--- src/rtl/alu_arbiter_if.sv ---
// alu_arbiter_if: requester, ALU and response signals of the shared-ALU arbiter.
interface alu_arbiter_if;
  logic        req0_valid, req0_ready, req1_valid, req1_ready;
  logic [3:0]  req0_op, req1_op;
  logic [31:0] req0_a, req0_b, req1_a, req1_b;
  logic [3:0]  alu_control;
  logic [31:0] alu_a, alu_b, alu_result;
  logic        alu_zero;
  logic        rsp_valid, rsp_id, rsp_zero, rsp_err, busy;
  logic [31:0] rsp_result;
  modport master (
    output req0_valid, req0_op, req0_a, req0_b, req1_valid, req1_op, req1_a, req1_b,
           alu_result, alu_zero,
    input  req0_ready, req1_ready, alu_control, alu_a, alu_b,
           rsp_valid, rsp_id, rsp_result, rsp_zero, rsp_err, busy
  );
  modport slave (
    input  req0_valid, req0_op, req0_a, req0_b, req1_valid, req1_op, req1_a, req1_b,
           alu_result, alu_zero,
    output req0_ready, req1_ready, alu_control, alu_a, alu_b,
           rsp_valid, rsp_id, rsp_result, rsp_zero, rsp_err, busy
  );
endinterface

--- src/rtl/alu_arbiter.sv ---
// alu_arbiter: round-robin sharing of one ALU between two requesters, mul held MUL_CYCLES.
// Define ALU_ARB_FIXED_PRIO_EN to make requester 0 win every tie.
module alu_arbiter #(
  parameter int MUL_CYCLES = 3,
  parameter int MAX_OP = 9
) (
  input logic clk,
  input logic rst,
  alu_arbiter_if.slave bus
);
  typedef enum logic {IDLE, EXEC} state_t;
  localparam logic [3:0] MAX = 4'(MAX_OP);
  state_t state;
  logic pend_id, g0, g1, bad;
  logic [3:0] cnt, op;
`ifdef ALU_ARB_FIXED_PRIO_EN
  assign g0 = bus.req0_valid;
`else
  logic last_grant;
  assign g0 = bus.req0_valid & (~bus.req1_valid | last_grant);
`endif
  assign g1 = bus.req1_valid & ~g0;
  assign op = g1 ? bus.req1_op : bus.req0_op;
  assign bad = bus.alu_control > MAX;
  assign bus.req0_ready = (state == IDLE) & g0;
  assign bus.req1_ready = (state == IDLE) & g1;
  assign bus.busy = state == EXEC;
  always_ff @(posedge clk)
    if (rst) begin
      state <= IDLE;
      cnt <= '0;
      pend_id <= 1'b0;
`ifndef ALU_ARB_FIXED_PRIO_EN
      last_grant <= 1'b1;
`endif
      bus.alu_control <= '0;
      bus.alu_a <= '0;
      bus.alu_b <= '0;
      bus.rsp_valid <= 1'b0;
      bus.rsp_id <= 1'b0;
      bus.rsp_result <= '0;
      bus.rsp_zero <= 1'b0;
      bus.rsp_err <= 1'b0;
    end else begin
      bus.rsp_valid <= 1'b0;
      if (state == IDLE && (g0 | g1)) begin
        bus.alu_control <= op;
        bus.alu_a <= g1 ? bus.req1_a : bus.req0_a;
        bus.alu_b <= g1 ? bus.req1_b : bus.req0_b;
        cnt <= (op == 4'd2) ? 4'(MUL_CYCLES - 1) : 4'd0;
        pend_id <= g1;
`ifndef ALU_ARB_FIXED_PRIO_EN
        last_grant <= g1;
`endif
        state <= EXEC;
      end else if (state == EXEC) begin
        if (cnt == 4'd0) begin
          state <= IDLE;
          bus.rsp_valid <= 1'b1;
          bus.rsp_id <= pend_id;
          bus.rsp_result <= bad ? 32'd0 : bus.alu_result;
          bus.rsp_zero <= bad ? 1'b0 : bus.alu_zero;
          bus.rsp_err <= bad;
        end else
          cnt <= cnt - 4'd1;
      end
    end
endmodule

--- src/flat_wrapper.sv ---
// flat-port wrapper written by rule: the top's interface ports become plain ports
module alu_arbiter_flat 
#(
  parameter int MUL_CYCLES = 3,
  parameter int MAX_OP = 9
)
  (clk, rst, bus_req0_valid, bus_req0_op, bus_req0_a, bus_req0_b, bus_req1_valid, bus_req1_op, bus_req1_a, bus_req1_b, bus_alu_result, bus_alu_zero, bus_req0_ready, bus_req1_ready, bus_alu_control, bus_alu_a, bus_alu_b, bus_rsp_valid, bus_rsp_id, bus_rsp_result, bus_rsp_zero, bus_rsp_err, bus_busy);
  alu_arbiter_if bus_i ();
  input logic clk;
  input logic rst;
  input wire logic [$bits(bus_i.req0_valid)-1:0] bus_req0_valid;
  input wire logic [$bits(bus_i.req0_op)-1:0] bus_req0_op;
  input wire logic [$bits(bus_i.req0_a)-1:0] bus_req0_a;
  input wire logic [$bits(bus_i.req0_b)-1:0] bus_req0_b;
  input wire logic [$bits(bus_i.req1_valid)-1:0] bus_req1_valid;
  input wire logic [$bits(bus_i.req1_op)-1:0] bus_req1_op;
  input wire logic [$bits(bus_i.req1_a)-1:0] bus_req1_a;
  input wire logic [$bits(bus_i.req1_b)-1:0] bus_req1_b;
  input wire logic [$bits(bus_i.alu_result)-1:0] bus_alu_result;
  input wire logic [$bits(bus_i.alu_zero)-1:0] bus_alu_zero;
  output wire logic [$bits(bus_i.req0_ready)-1:0] bus_req0_ready;
  output wire logic [$bits(bus_i.req1_ready)-1:0] bus_req1_ready;
  output wire logic [$bits(bus_i.alu_control)-1:0] bus_alu_control;
  output wire logic [$bits(bus_i.alu_a)-1:0] bus_alu_a;
  output wire logic [$bits(bus_i.alu_b)-1:0] bus_alu_b;
  output wire logic [$bits(bus_i.rsp_valid)-1:0] bus_rsp_valid;
  output wire logic [$bits(bus_i.rsp_id)-1:0] bus_rsp_id;
  output wire logic [$bits(bus_i.rsp_result)-1:0] bus_rsp_result;
  output wire logic [$bits(bus_i.rsp_zero)-1:0] bus_rsp_zero;
  output wire logic [$bits(bus_i.rsp_err)-1:0] bus_rsp_err;
  output wire logic [$bits(bus_i.busy)-1:0] bus_busy;
  assign bus_i.req0_valid = bus_req0_valid;
  assign bus_i.req0_op = bus_req0_op;
  assign bus_i.req0_a = bus_req0_a;
  assign bus_i.req0_b = bus_req0_b;
  assign bus_i.req1_valid = bus_req1_valid;
  assign bus_i.req1_op = bus_req1_op;
  assign bus_i.req1_a = bus_req1_a;
  assign bus_i.req1_b = bus_req1_b;
  assign bus_i.alu_result = bus_alu_result;
  assign bus_i.alu_zero = bus_alu_zero;
  assign bus_req0_ready = bus_i.req0_ready;
  assign bus_req1_ready = bus_i.req1_ready;
  assign bus_alu_control = bus_i.alu_control;
  assign bus_alu_a = bus_i.alu_a;
  assign bus_alu_b = bus_i.alu_b;
  assign bus_rsp_valid = bus_i.rsp_valid;
  assign bus_rsp_id = bus_i.rsp_id;
  assign bus_rsp_result = bus_i.rsp_result;
  assign bus_rsp_zero = bus_i.rsp_zero;
  assign bus_rsp_err = bus_i.rsp_err;
  assign bus_busy = bus_i.busy;
  alu_arbiter #(.MUL_CYCLES(MUL_CYCLES), .MAX_OP(MAX_OP)) u_core (.clk(clk), .rst(rst), .bus(bus_i));
endmodule
--- config.mk ---
export PLATFORM = asap7
export DESIGN_NAME = alu_arbiter_flat
export DESIGN_NICKNAME = d
export VERILOG_FILES = /design/src/rtl/alu_arbiter_if.sv /design/src/rtl/alu_arbiter.sv /design/src/flat_wrapper.sv
export SDC_FILE = /design/constraint.sdc
export NUM_CORES = 1
export LEC_CHECK = 0
export ABC_AREA = 0
export BUFFER_PORTS_ARGS = -buffer_cell BUFx3_ASAP7_75t_R
export CELL_PAD_IN_SITES_DETAIL_PLACEMENT = 0
export CELL_PAD_IN_SITES_GLOBAL_PLACEMENT = 2
export CORE_UTILIZATION = 26
export CORNER = BC
export CTS_CLUSTER_DIAMETER = 10
export CTS_CLUSTER_SIZE = 28
export DETAILED_ROUTE_END_ITERATION = 10
export PLACE_DENSITY = 0.86
export SLEW_MARGIN = 0
export SYNTH_ARGS = -nofsm -noshare
export SYNTH_HDL_FRONTEND = slang
export SYNTH_SLANG_ARGS = --single-unit
--- constraint.sdc ---
# times in ps, capacitances in fF
create_clock -name clk -period 170 [get_ports clk]
set_input_delay 0 -clock clk [delete_from_list [all_inputs] [get_ports clk]]
set_output_delay 0 -clock clk [all_outputs]
set_load 2 [all_outputs]
==> summary.txt, run 1 <==
Status
  • Status: finished with violations
  • Failing checks: negative setup slack

Yosys
  • Yosys Warn Count: 1
  • Flops & latches, synth: 111
  • Cell area after synthesis: 79.9 sq um
  • Post-synth top cells: 139 x AND2x2, 111 x DFFHQNx1, 110 x INVx1, 69 x OA211x2, 67 x OR3x1
  • Leading area contributor after synthesis: DFFHQNx1
  • Synthesized Nets: 812
  • Avg Cell Area, Syn: 0.125 sq um
  • Most common cell in the netlist: AND2x2
  • Ys flop type: DFFHQNx1
  • Seq/Total Area, Yosys: 40.5%
  • Yosys top cell area share: 40.5%
  • Synth area leaders: DFFHQNx1 41%, AND2x2 15%, OA211x2 10%
  • Async S/R FF share, synth: 0%
  • Post-synthesis cell type count: 30
  • Cells after Synth: 639

Cells and area
  • Antenna diodes: 0
  • Share of post-route cells with drive strength above 1: 74.1%
  • Synth-to-layout area growth: 65.7%
  • Final cell count without fillers: 1,327
  • Fin nets: 1,367

Die
  • Die height: 19.5 um
  • Row cnt: 64
  • Full die area: 381 sq um
  • Die Span X: 19.5 um
  • Starting Density: 26.4%
  • Top Ports: 280
  • Core region area: 302 sq um

Timing
  • Rel. slew slack: 67.4%
  • Max-slew violation count: 0
  • Peak Freq: 5650 MHz
  • Setup violations, final: 47
  • Final period utilization: 104%
  • Final min period: 177 ps
  • Clk_skew: 4.02 ps
  • Fin. Hold Viols: 0
  • Fin worst setup slack: -6.99 ps
  • RSZ-0062 raised after global routing: true
  • Worst-Margin Slew: 104 ps

CTS
  • Root buf cell: BUFx4
  • Worst skew pair latency: 53 ps
  • H-tree Lvls: 3
  • Cts bufs inserted: 9
  • # clock sinks: 111
  • Clk pin slew, worst setup/hold paths: 32 ps
  • Clk buf depth: 2
  • CTS tree: built

Global routing
  • Vias in the first global route: 7,352
  • Global-route usage over all layers: 7.90%
  • Largest net degree at the start of global routing: 52
  • GRT overflow: 0
  • First-pass GRT wire length: 3820 um

Placement
  • GPL Wtd Cong: 0.545
  • HPWL Detailed: 1720 um
  • PortBufs: 279
  • Placed Cells: 1,032
  • Worst slack at placement: -12.0 ps

Routing
  • WL/cell: 1.94 um
  • DR DRC count: 0
  • Routed Antenna Nets: 0
  • DR vias/cell: 5.87
  • Final WL: 2580 um
  • DR iter-0 viols: 82
  • Via count: 7,788
  • Drt pass-1 iters: 4

Setup path
  • Crit path max fanout: 16
  • CP cell instances: INVx6, AND4x2, BUFx6f, NAND2x2, BUFx6f, AO22x1, AND2x2
  • CP endpoint kind: flip-flop
  • Most frequent CP cell: BUFx6f
  • Worst path required time: 223 ps
  • Startpoint Class: flip-flop
  • Slowest stage delay, CP: 57 ps
  • Worst EP arrival: 230 ps
  • Critical-path top delay cell: DFFHQNx2
  • Setup CP Type: flip-flop to flip-flop

Pwr
  • Tot Pwr: 2730 uW
  • Lkg Pwr: 0.0926 uW
  • PD cells: 20,600 nW/um^2
  • VDD IR max: 4730 uV

Min path
  • Worst Hold Class: input port to flip-flop

Job
  • # Max-Cap Violations: 0
logic make-up after synthesis:
logic type             after synthesis  synth area share (%)
AND/OR/NAND/NOR                    249                  29.8
buffers and inverters              158                  10.9
AO/OA/AOI/OAI                      119                  18.4
flip-flops                         111                  40.5
XOR/XNOR                             2                 0.402
cells in the final DEF, fill, tap and decap left out, types with 2 or more instances in the layout:
master      n
OAI21x1     3
AND2x4     31
BUFx4f      2
AND2x2    137
DFFHQNx1  110
AOI21x1     3
INVx1     109
OR5x1       2
BUFx4       9
INVx2       2
XNOR2x2     2
AO22x2     29
OA211x2    69
BUFx6f     16
BUFx2     265
AO22x1      4
BUFx10      2
AND3x4      2
BUFx12f     4
AND3x1      4
OR3x1      67
INVx5       2
BUFx3     300
NAND2x2     2
OA21x2      4
AO21x1      5
NOR2x1      2
worst max-delay path: cells and delay by family (launching register included):
kind,cells,cell delay (ps)
buffers and inverters,3,42
AOI/OAI and AO/OA,1,20
and+or+nand+nor,3,55
DFF,1,57
stage by stage:
stage                     hold slack, ps  TNS [ps]  utilization, %  cell area (sq um)
after global routing              -0.347      -432            43.8                132
after CTS                          -20.8      -133            42.0                127
after detailed placement            11.6      -889            35.6                108
final                               2.78      -148            43.8                132
after floorplan                    -5.27      -249               -               79.9
after global placement              11.5      -799            35.6                108
cell type report:
class	instances	area, sq um
Clock inverter	6	1.37
Sequential cell	111	32.4
Clock buffer	10	1.15
Tap cell	128	3.73
Inverter	112	5.00
Multi-Input combinational cell	371	39.2
Fill cell	1413	170
Timing Repair Buffer	589	49.6
report_power, final:
part / switching, uW / internal (uW)
sequential: 26.7 / 1090
combinational: 381 / 611
clock: 406 / 213
total: 813 / 1920
sequential cells by signal, summed over array words and instances (netlist names):
name,flops
u_core.cnt,4
u_core.bus.alu_control,4
u_core.bus.rsp_err,1
u_core.bus.rsp_zero,1
u_core.bus.busy,1
u_core.bus.alu_a,32
u_core.bus.rsp_result,32
u_core.bus.alu_b,32
u_core.bus.rsp_valid,1
u_core.bus.rsp_id,1
u_core.last_grant,1
u_core.pend_id,1
routing by layer:
metal  vias to the layer above  wire [um]  global-route usage (%)
M5                           2        155                    3.33
M2                        3937        967                    16.7
M7                           -          0                       0
M1                        3182          -                       -
M4                         158        276                    4.07
M3                         509       1180                    14.8
M6                           0          0                       0
worst paths after layout:
check,from,end,slack (ps),cells past startpoint
max,u_core.bus.busy$_SDFF_PP0_,u_core.bus.rsp_result[2]$_SDFFE_PP0P_,-7,7
min,bus_alu_result[31],u_core.bus.rsp_result[31]$_SDFFE_PP0P_,3,6
max reg2reg,u_core.bus.busy$_SDFF_PP0_,u_core.bus.rsp_result[2]$_SDFFE_PP0P_,-7,7
min reg2reg,u_core.bus.rsp_err$_SDFFE_PP0P_,u_core.bus.rsp_err$_SDFFE_PP0P_,42,1
repair_timing:
action	4_1_cts	5_1_grt
endpoints found under the setup margin	98	100
setup buffers	5	4
pin swaps	9	2
gates resized for setup	15	19
cloned	2	3
hold buffers	212	53
endpoints found under the hold margin	110	52
(Power assumes the default switching activity.)
==> inputs of run 2 (changes only) <==
REMOVE_ABC_BUFFERS = 1   (was default)
==> run 2 against run 1 <==
Against the previous run: the run still ends with negative setup slack unresolved; count of clock-buffer cells in the layout is 1 higher; utilization is 0.42 points higher; setup slack improved by 0.76 ps; hold slack improved by 0.93 ps; critical path type unchanged.
==> summary.txt, run 2 (synthesized netlist as in run 1, its figures left out) <==
Routing
  • Via count: 7,908 (was 7,788)
  • Routed Antenna Nets: 0 (unchanged)
  • Drt pass-1 iters: 4 (unchanged)
  • Final WL: 2720 um (was 2580 um)
  • DR DRC count: 0 (unchanged)
  • DR iter-0 viols: 137 (was 82)
  • DR vias/cell: 5.95 (was 5.87)
  • WL/cell: 2.05 um (was 1.94 um)

Timing
  • Final min period: 176 ps (was 177 ps)
  • Setup_tns: -285 ps (was -148 ps)
  • Final period utilization: 104% (about the same)
  • Peak Freq: 5670 MHz (was 5650 MHz)
  • Clk_skew: 4.35 ps (was 4.02 ps)
  • Setup violations, final: 89 (was 47)
  • Fin. Hold Viols: 0 (unchanged)
  • Rel. slew slack: 66.1% (was 67.4%)
  • RSZ-0062 raised after global routing: true (unchanged)
  • Max-slew violation count: 0 (unchanged)
  • Fin worst setup slack: -6.23 ps (was -6.99 ps)
  • Worst-Margin Slew: 109 ps (was 104 ps)

Placement
  • Placed Area: 108 sq um (about the same)
  • HPWL Detailed: 1730 um (was 1720 um)
  • Worst slack at placement: -13.5 ps (was -12.0 ps)
  • GPL Wtd Cong: 0.560 (was 0.545)
  • PortBufs: 279 (unchanged)

Die
  • Top Ports: 280 (unchanged)
  • Die Span X: 19.5 um (unchanged)
  • Core region area: 302 sq um (unchanged)
  • Starting Density: 26.4% (unchanged)
  • Die height: 19.5 um (unchanged)
  • Row cnt: 64 (unchanged)
  • Full die area: 381 sq um (unchanged)

Setup path
  • CP top delay family: buffers and inverters (was flip-flops)
  • Setup CP Type: flip-flop to flip-flop (unchanged)
  • CP cell instances: BUFx3, OAI21x1, BUFx6f, BUFx12f, AND2x2, OR3x1, OA211x2 (was INVx6, AND4x2, BUFx6f, NAND2x2, BUFx6f, AO22x1, AND2x2)
  • CP endpoint kind: flip-flop (unchanged)
  • WP buf/inv: 3 (unchanged)
  • Crit path max fanout: 13 (was 16)
  • Worst path required time: 221 ps (was 223 ps)
  • Critical-path top delay cell: DFFHQNx1 (was DFFHQNx2)
  • Startpoint Class: flip-flop (unchanged)
  • Worst EP arrival: 228 ps (was 230 ps)
  • Slowest stage delay, CP: 43 ps (was 57 ps)

Pwr
  • Net Switching: 799 uW (was 814 uW)
  • PD cells: 20,700 nW/um^2 (was 20,600 nW/um^2)
  • Seq pwr share: 40.5% (was 41.0%)
  • Tot Pwr: 2770 uW (was 2730 uW)
  • Power Internal: 1970 uW (was 1920 uW)
  • VDD IR max: 6130 uV (was 4730 uV)
  • Lkg Pwr: 0.0953 uW (was 0.0926 uW)
  • Combinational fraction of design power: 37.1% (was 36.3%)
  • Sw Ratio: 28.9% (was 29.8%)
  • Power share of the clock group: 22.4% (was 22.7%)

CTS
  • CTS tree: built (unchanged)
  • Clk buf depth: 2 (unchanged)
  • # clock sinks: 111 (unchanged)
  • H-tree Lvls: 3 (unchanged)
  • Cts bufs inserted: 9 (unchanged)
  • Clk pin slew, worst setup/hold paths: 25 ps (was 32 ps)
  • Worst skew pair latency: 52 ps (was 53 ps)
  • Root buf cell: BUFx4 (unchanged)

Global routing
  • Largest net degree at the start of global routing: 45 (was 52)
  • GRT overflow: 0 (unchanged)
  • First-pass GRT wire length: 3780 um (was 3820 um)
  • Vias in the first global route: 7,263 (was 7,352)
  • Global-route usage over all layers: 7.74% (was 7.90%)

Cells and area
  • Most frequent cells in the layout: 300 x BUFx3, 256 x BUFx2, 122 x AND2x2, 110 x DFFHQNx1, 109 x INVx1 (was 300 x BUFx3, 265 x BUFx2, 137 x AND2x2, 110 x DFFHQNx1, 109 x INVx1)
  • Share of post-route cells with drive strength above 1: 74.1% (about the same)
  • Regs by FF count: u_core.bus.alu_a (32), u_core.bus.alu_b (32), u_core.bus.rsp_result (32) (unchanged)
  • Final core occ: 44.2% (was 43.8%)
  • Final Instance Area: 134 sq um (was 132 sq um)
  • Antenna diodes: 0 (unchanged)
  • Commonest non-fill, non-tap cell in the layout: BUFx3 (unchanged)
  • Fin nets: 1,369 (was 1,367)
  • Synth-to-layout area growth: 67.3% (was 65.7%)

Min path
  • Worst Hold Class: input port to flip-flop (unchanged)

Status
  • Failing checks: negative setup slack (unchanged)
  • Status: finished with violations (unchanged)

Job
  • # Max-Cap Violations: 0 (unchanged)
==> run 2: cell types whose count changed in the layout (fill, tap and decap cells not counted), moves of 3 or more <==
cell    delta
BUFx4      +3
BUFx6f     +7
AND2x4    +15
BUFx2      -9
AND2x2    -15
==> run 2: per-layer routing <==
metal  vias up  share of wire (%)  GRT usage, %  wire, um
M1        3184                  -             -         -
M3         540                 43          13.3      1170
M2        4067                 40          17.9      1100
M4         117                 13          4.81       343
M5           0                4.0          2.25       108
M6           0                  0             0         0
M7           -                  0             0         0
==> run 2: metrics by stage <==
| stage | hold slack, ps | cells |
|---|---|---|
| 6_report | 3.71 | 1329 |
| 5_1_grt | -0.490 | 1329 |
| 4_1_cts | -21.3 | 1261 |
| 3_5_place_dp | 11.7 | 1032 |
| 3_3_place_gp | 11.6 | 1032 |
| 2_1_floorplan | -5.27 | 593 |
==> run 2: power groups by stage <==
stage / Combinational, uW / Sequential, uW / Clock, uW
global placement: 816 / 1160 / 0
finish: 1030 / 1120 / 621
global route: 1070 / 1120 / 654
detailed placement: 815 / 1160 / 0
floorplan: 495 / 1160 / 0
CTS: 936 / 1120 / 633
==> run 2: what timing repair did <==
item	4_1_cts	5_1_grt
pin swaps	2	8
gates resized for setup	5	52
endpoints found under the hold margin	106	42
hold buffers	211	44
gates cloned	1	12
setup buffers	1	12
endpoints found under the setup margin	90	103
==> run 2: path summary, 6_finish.rpt <==
path / from / to / slack (ps) / depth (start not counted)
hold / removal: rst / u_core.cnt[1]$_SDFFE_PP0P_ / 4 / 6
hold reg to reg: u_core.bus.rsp_err$_SDFFE_PP0P_ / u_core.bus.rsp_err$_SDFFE_PP0P_ / 42 / 1
setup / recovery: u_core.last_grant$_SDFFE_PP1P_ / u_core.bus.alu_a[2]$_SDFFE_PP0P_ / -6 / 7
setup reg to reg: u_core.last_grant$_SDFFE_PP1P_ / u_core.bus.alu_a[2]$_SDFFE_PP0P_ / -6 / 7
==> run 2: worst reg2reg max path, stage by stage, from the launching register on <==
cell	delay (ps)
DFFHQNx1	43
BUFx3	16
OAI21x1	12
BUFx6f	19
BUFx12f	18
AND2x2	25
OR3x1	19
OA211x2	25
==> run 2: cell type report <==
| type | count | area (sq um) |
|---|---|---|
| fill | 1382 | 169 |
| timing repair buffer | 592 | 50.8 |
| multi-input combinational | 370 | 39.8 |
| sequential | 111 | 32.4 |
| inverter | 112 | 5.00 |
| tap | 128 | 3.73 |
| clock buffer | 11 | 1.43 |
| clock inverter | 5 | 0.569 |
==> inputs of run 3 (changes only) <==
CORE_UTILIZATION = 29   (was 26)
PLACE_DENSITY = 0.9   (was 0.86)
clock period = 200 ps   (was 170 ps; I/O delays follow)
==> run 3 against run 2 <==
Against the previous run: the run still ends with negative setup slack unresolved; non-clock buffer count fell by 46; combinational power is 21% lower; cell area shrank 4.9%.
==> summary.txt, run 3 (synthesized netlist as in run 1, its figures left out) <==
Global routing
  • GRT overflow: 0 (unchanged)
  • Global-route usage over all layers: 8.04% (was 7.74%)
  • Vias in the first global route: 7,167 (was 7,263)
  • Largest net degree at the start of global routing: 45 (unchanged)
  • First-pass GRT wire length: 3570 um (was 3780 um)

Setup path
  • CP endpoint kind: flip-flop (unchanged)
  • Critical-path top delay cell: DFFHQNx2 (was DFFHQNx1)
  • WP buf/inv: 2 (was 3)
  • Slowest stage delay, CP: 53 ps (was 43 ps)
  • CP cell instances: INVx6, AND4x2, AND3x4, AO22x2, AND2x4, BUFx2 (was BUFx3, OAI21x1, BUFx6f, BUFx12f, AND2x2, OR3x1, OA211x2)
  • Crit path max fanout: 34 (was 13)
  • CP top delay family: simple AND/OR/NAND/NOR gates (was buffers and inverters)
  • Worst path required time: 245 ps (was 221 ps)
  • Worst EP arrival: 247 ps (was 228 ps)
  • Setup CP Type: flip-flop to flip-flop (unchanged)
  • Startpoint Class: flip-flop (unchanged)

Pwr
  • VDD IR max: 8570 uV (was 6130 uV)
  • Tot Pwr: 2320 uW (was 2770 uW)
  • PD cells: 18,200 nW/um^2 (was 20,700 nW/um^2)
  • Lkg Pwr: 0.0890 uW (was 0.0953 uW)

CTS
  • Root buf cell: BUFx4 (unchanged)
  • Clk pin slew, worst setup/hold paths: 26 ps (was 25 ps)
  • Cts bufs inserted: 9 (unchanged)
  • Clk buf depth: 2 (unchanged)
  • CTS tree: built (unchanged)
  • H-tree Lvls: 3 (unchanged)
  • # clock sinks: 111 (unchanged)
  • Worst skew pair latency: 52 ps (about the same)

Cells and area
  • Share of post-route cells with drive strength above 1: 73.1% (was 74.1%)
  • Seq. cell area: 32.4 sq um (about the same)
  • Final Instance Area: 127 sq um (was 134 sq um)
  • Regs by FF count: u_core.bus.alu_a (32), u_core.bus.alu_b (32), u_core.bus.rsp_result (32) (unchanged)
  • Commonest non-fill, non-tap cell in the layout: BUFx3 (unchanged)
  • Antenna diodes: 0 (unchanged)
  • Fin nets: 1,323 (was 1,369)
  • Multi-input logic area: 38.8 sq um (was 39.8 sq um)
  • # fillers: 1,346 (was 1,382)
  • Synth-to-layout area growth: 59.1% (was 67.3%)
  • Most frequent cells in the layout: 286 x BUFx3, 250 x BUFx2, 138 x AND2x2, 109 x INVx1, 109 x DFFHQNx1 (was 300 x BUFx3, 256 x BUFx2, 122 x AND2x2, 110 x DFFHQNx1, 109 x INVx1)

Placement
  • GPL Wtd Cong: 0.552 (was 0.560)
  • HPWL Detailed: 1640 um (was 1730 um)
  • PortBufs: 279 (unchanged)
  • Placed Area: 106 sq um (was 108 sq um)

Routing
  • Via count: 7,519 (was 7,908)
  • Routed Antenna Nets: 0 (unchanged)
  • Final WL: 2380 um (was 2720 um)
  • DR iter-0 viols: 152 (was 137)
  • DR vias/cell: 5.89 (was 5.95)
  • WL M2: 906 um (was 1100 um)
  • DR WL M4: 357 um (was 343 um)
  • WL/cell: 1.86 um (was 2.05 um)
  • DR DRC count: 0 (unchanged)
  • Drt pass-1 iters: 3 (was 4)
  • M3 routed wirelength: 1010 um (was 1170 um)

Status
  • Failing checks: negative setup slack (unchanged)
  • Status: finished with violations (unchanged)

Timing
  • Max-slew violation count: 0 (unchanged)
  • Peak Freq: 4960 MHz (was 5670 MHz)
  • RSZ-0062 raised after global routing: true (unchanged)
  • Final period utilization: 101% (was 104%)
  • Worst-Margin Slew: 109 ps (about the same)
  • Clk_skew: 4.63 ps (was 4.35 ps)
  • Setup violations, final: 10 (was 89)
  • Rel. slew slack: 66.0% (was 66.1%)
  • WHS: 2.10 ps (was 3.71 ps)
  • Fin. Hold Viols: 0 (unchanged)
  • Fin worst setup slack: -1.49 ps (was -6.23 ps)
  • Final min period: 201 ps (was 176 ps)

Die
  • Die Span X: 18.6 um (was 19.5 um)
  • Full die area: 346 sq um (was 381 sq um)
  • Die height: 18.6 um (was 19.5 um)
  • Top Ports: 280 (unchanged)
  • Core region area: 272 sq um (was 302 sq um)
  • Row cnt: 61 (was 64)
  • Starting Density: 29.4% (was 26.4%)

Min path
  • Worst Hold Class: input port to flip-flop (unchanged)

Job
  • # Max-Cap Violations: 0 (unchanged)
run 3: area by class of cell:
class                      count  share of cell area [%]
timing repair buffer         546                    35.2
tap                          122                    2.80
clock buffer                  12                    1.27
multi-input combinational    370                    30.6
clock inverter                 4                   0.700
inverter                     112                    3.94
sequential                   111                    25.5
run 3: path summary, 6_finish.rpt:
path / endpoint / startpoint / slack, ps / cells after the start
setup / recovery: u_core.bus.rsp_result[9]$_SDFFE_PP0P_ / u_core.bus.busy$_SDFF_PP0_ / -1 / 6
hold / removal: u_core.bus.rsp_err$_SDFFE_PP0P_ / rst / 2 / 6
setup reg to reg: u_core.bus.rsp_result[9]$_SDFFE_PP0P_ / u_core.bus.busy$_SDFF_PP0_ / -1 / 6
hold reg to reg: u_core.bus.rsp_err$_SDFFE_PP0P_ / u_core.bus.rsp_err$_SDFFE_PP0P_ / 41 / 1
run 3: routing by layer:
metal | global-route usage, % | part of all wire (%)
M6 | 0 | 0.042
M4 | 6.05 | 15
M2 | 16.9 | 38
M3 | 14.3 | 42
M7 | 0 | 0
M5 | 2.65 | 4.4
run 3: where the power goes:
part           switching, uW  internal, uW
Sequential              23.5           930
Clock                    315           231
Combinational            313           503
Total                    651          1660
run 3: tightest hold or removal path, cell delays in order:
cell and delay, ps:
BUFx2 10, BUFx2 11, BUFx2 12, BUFx3 12
BUFx2 16, AOI211x1 7
run 3: through the flow:
stage          TNS, ps  std cells  worst slack (ps)  utilization, %
6_report         -9.27       1277             -1.49            46.7
5_1_grt          -26.0       1277             -2.47            46.7
4_1_cts              0       1232              2.97            45.4
3_5_place_dp         0       1009              12.8            38.9
3_3_place_gp         0       1009              14.5            38.9
2_1_floorplan    -5586        593             -66.9               -
run 3: timing repair:
action | in CTS | in global routing
hold endpoints to repair | 108 | 24
resized for setup | 0 | 5
endpoints found under the setup margin | 0 | 47
hold buffers | 207 | 43
setup buffers | 0 | 1
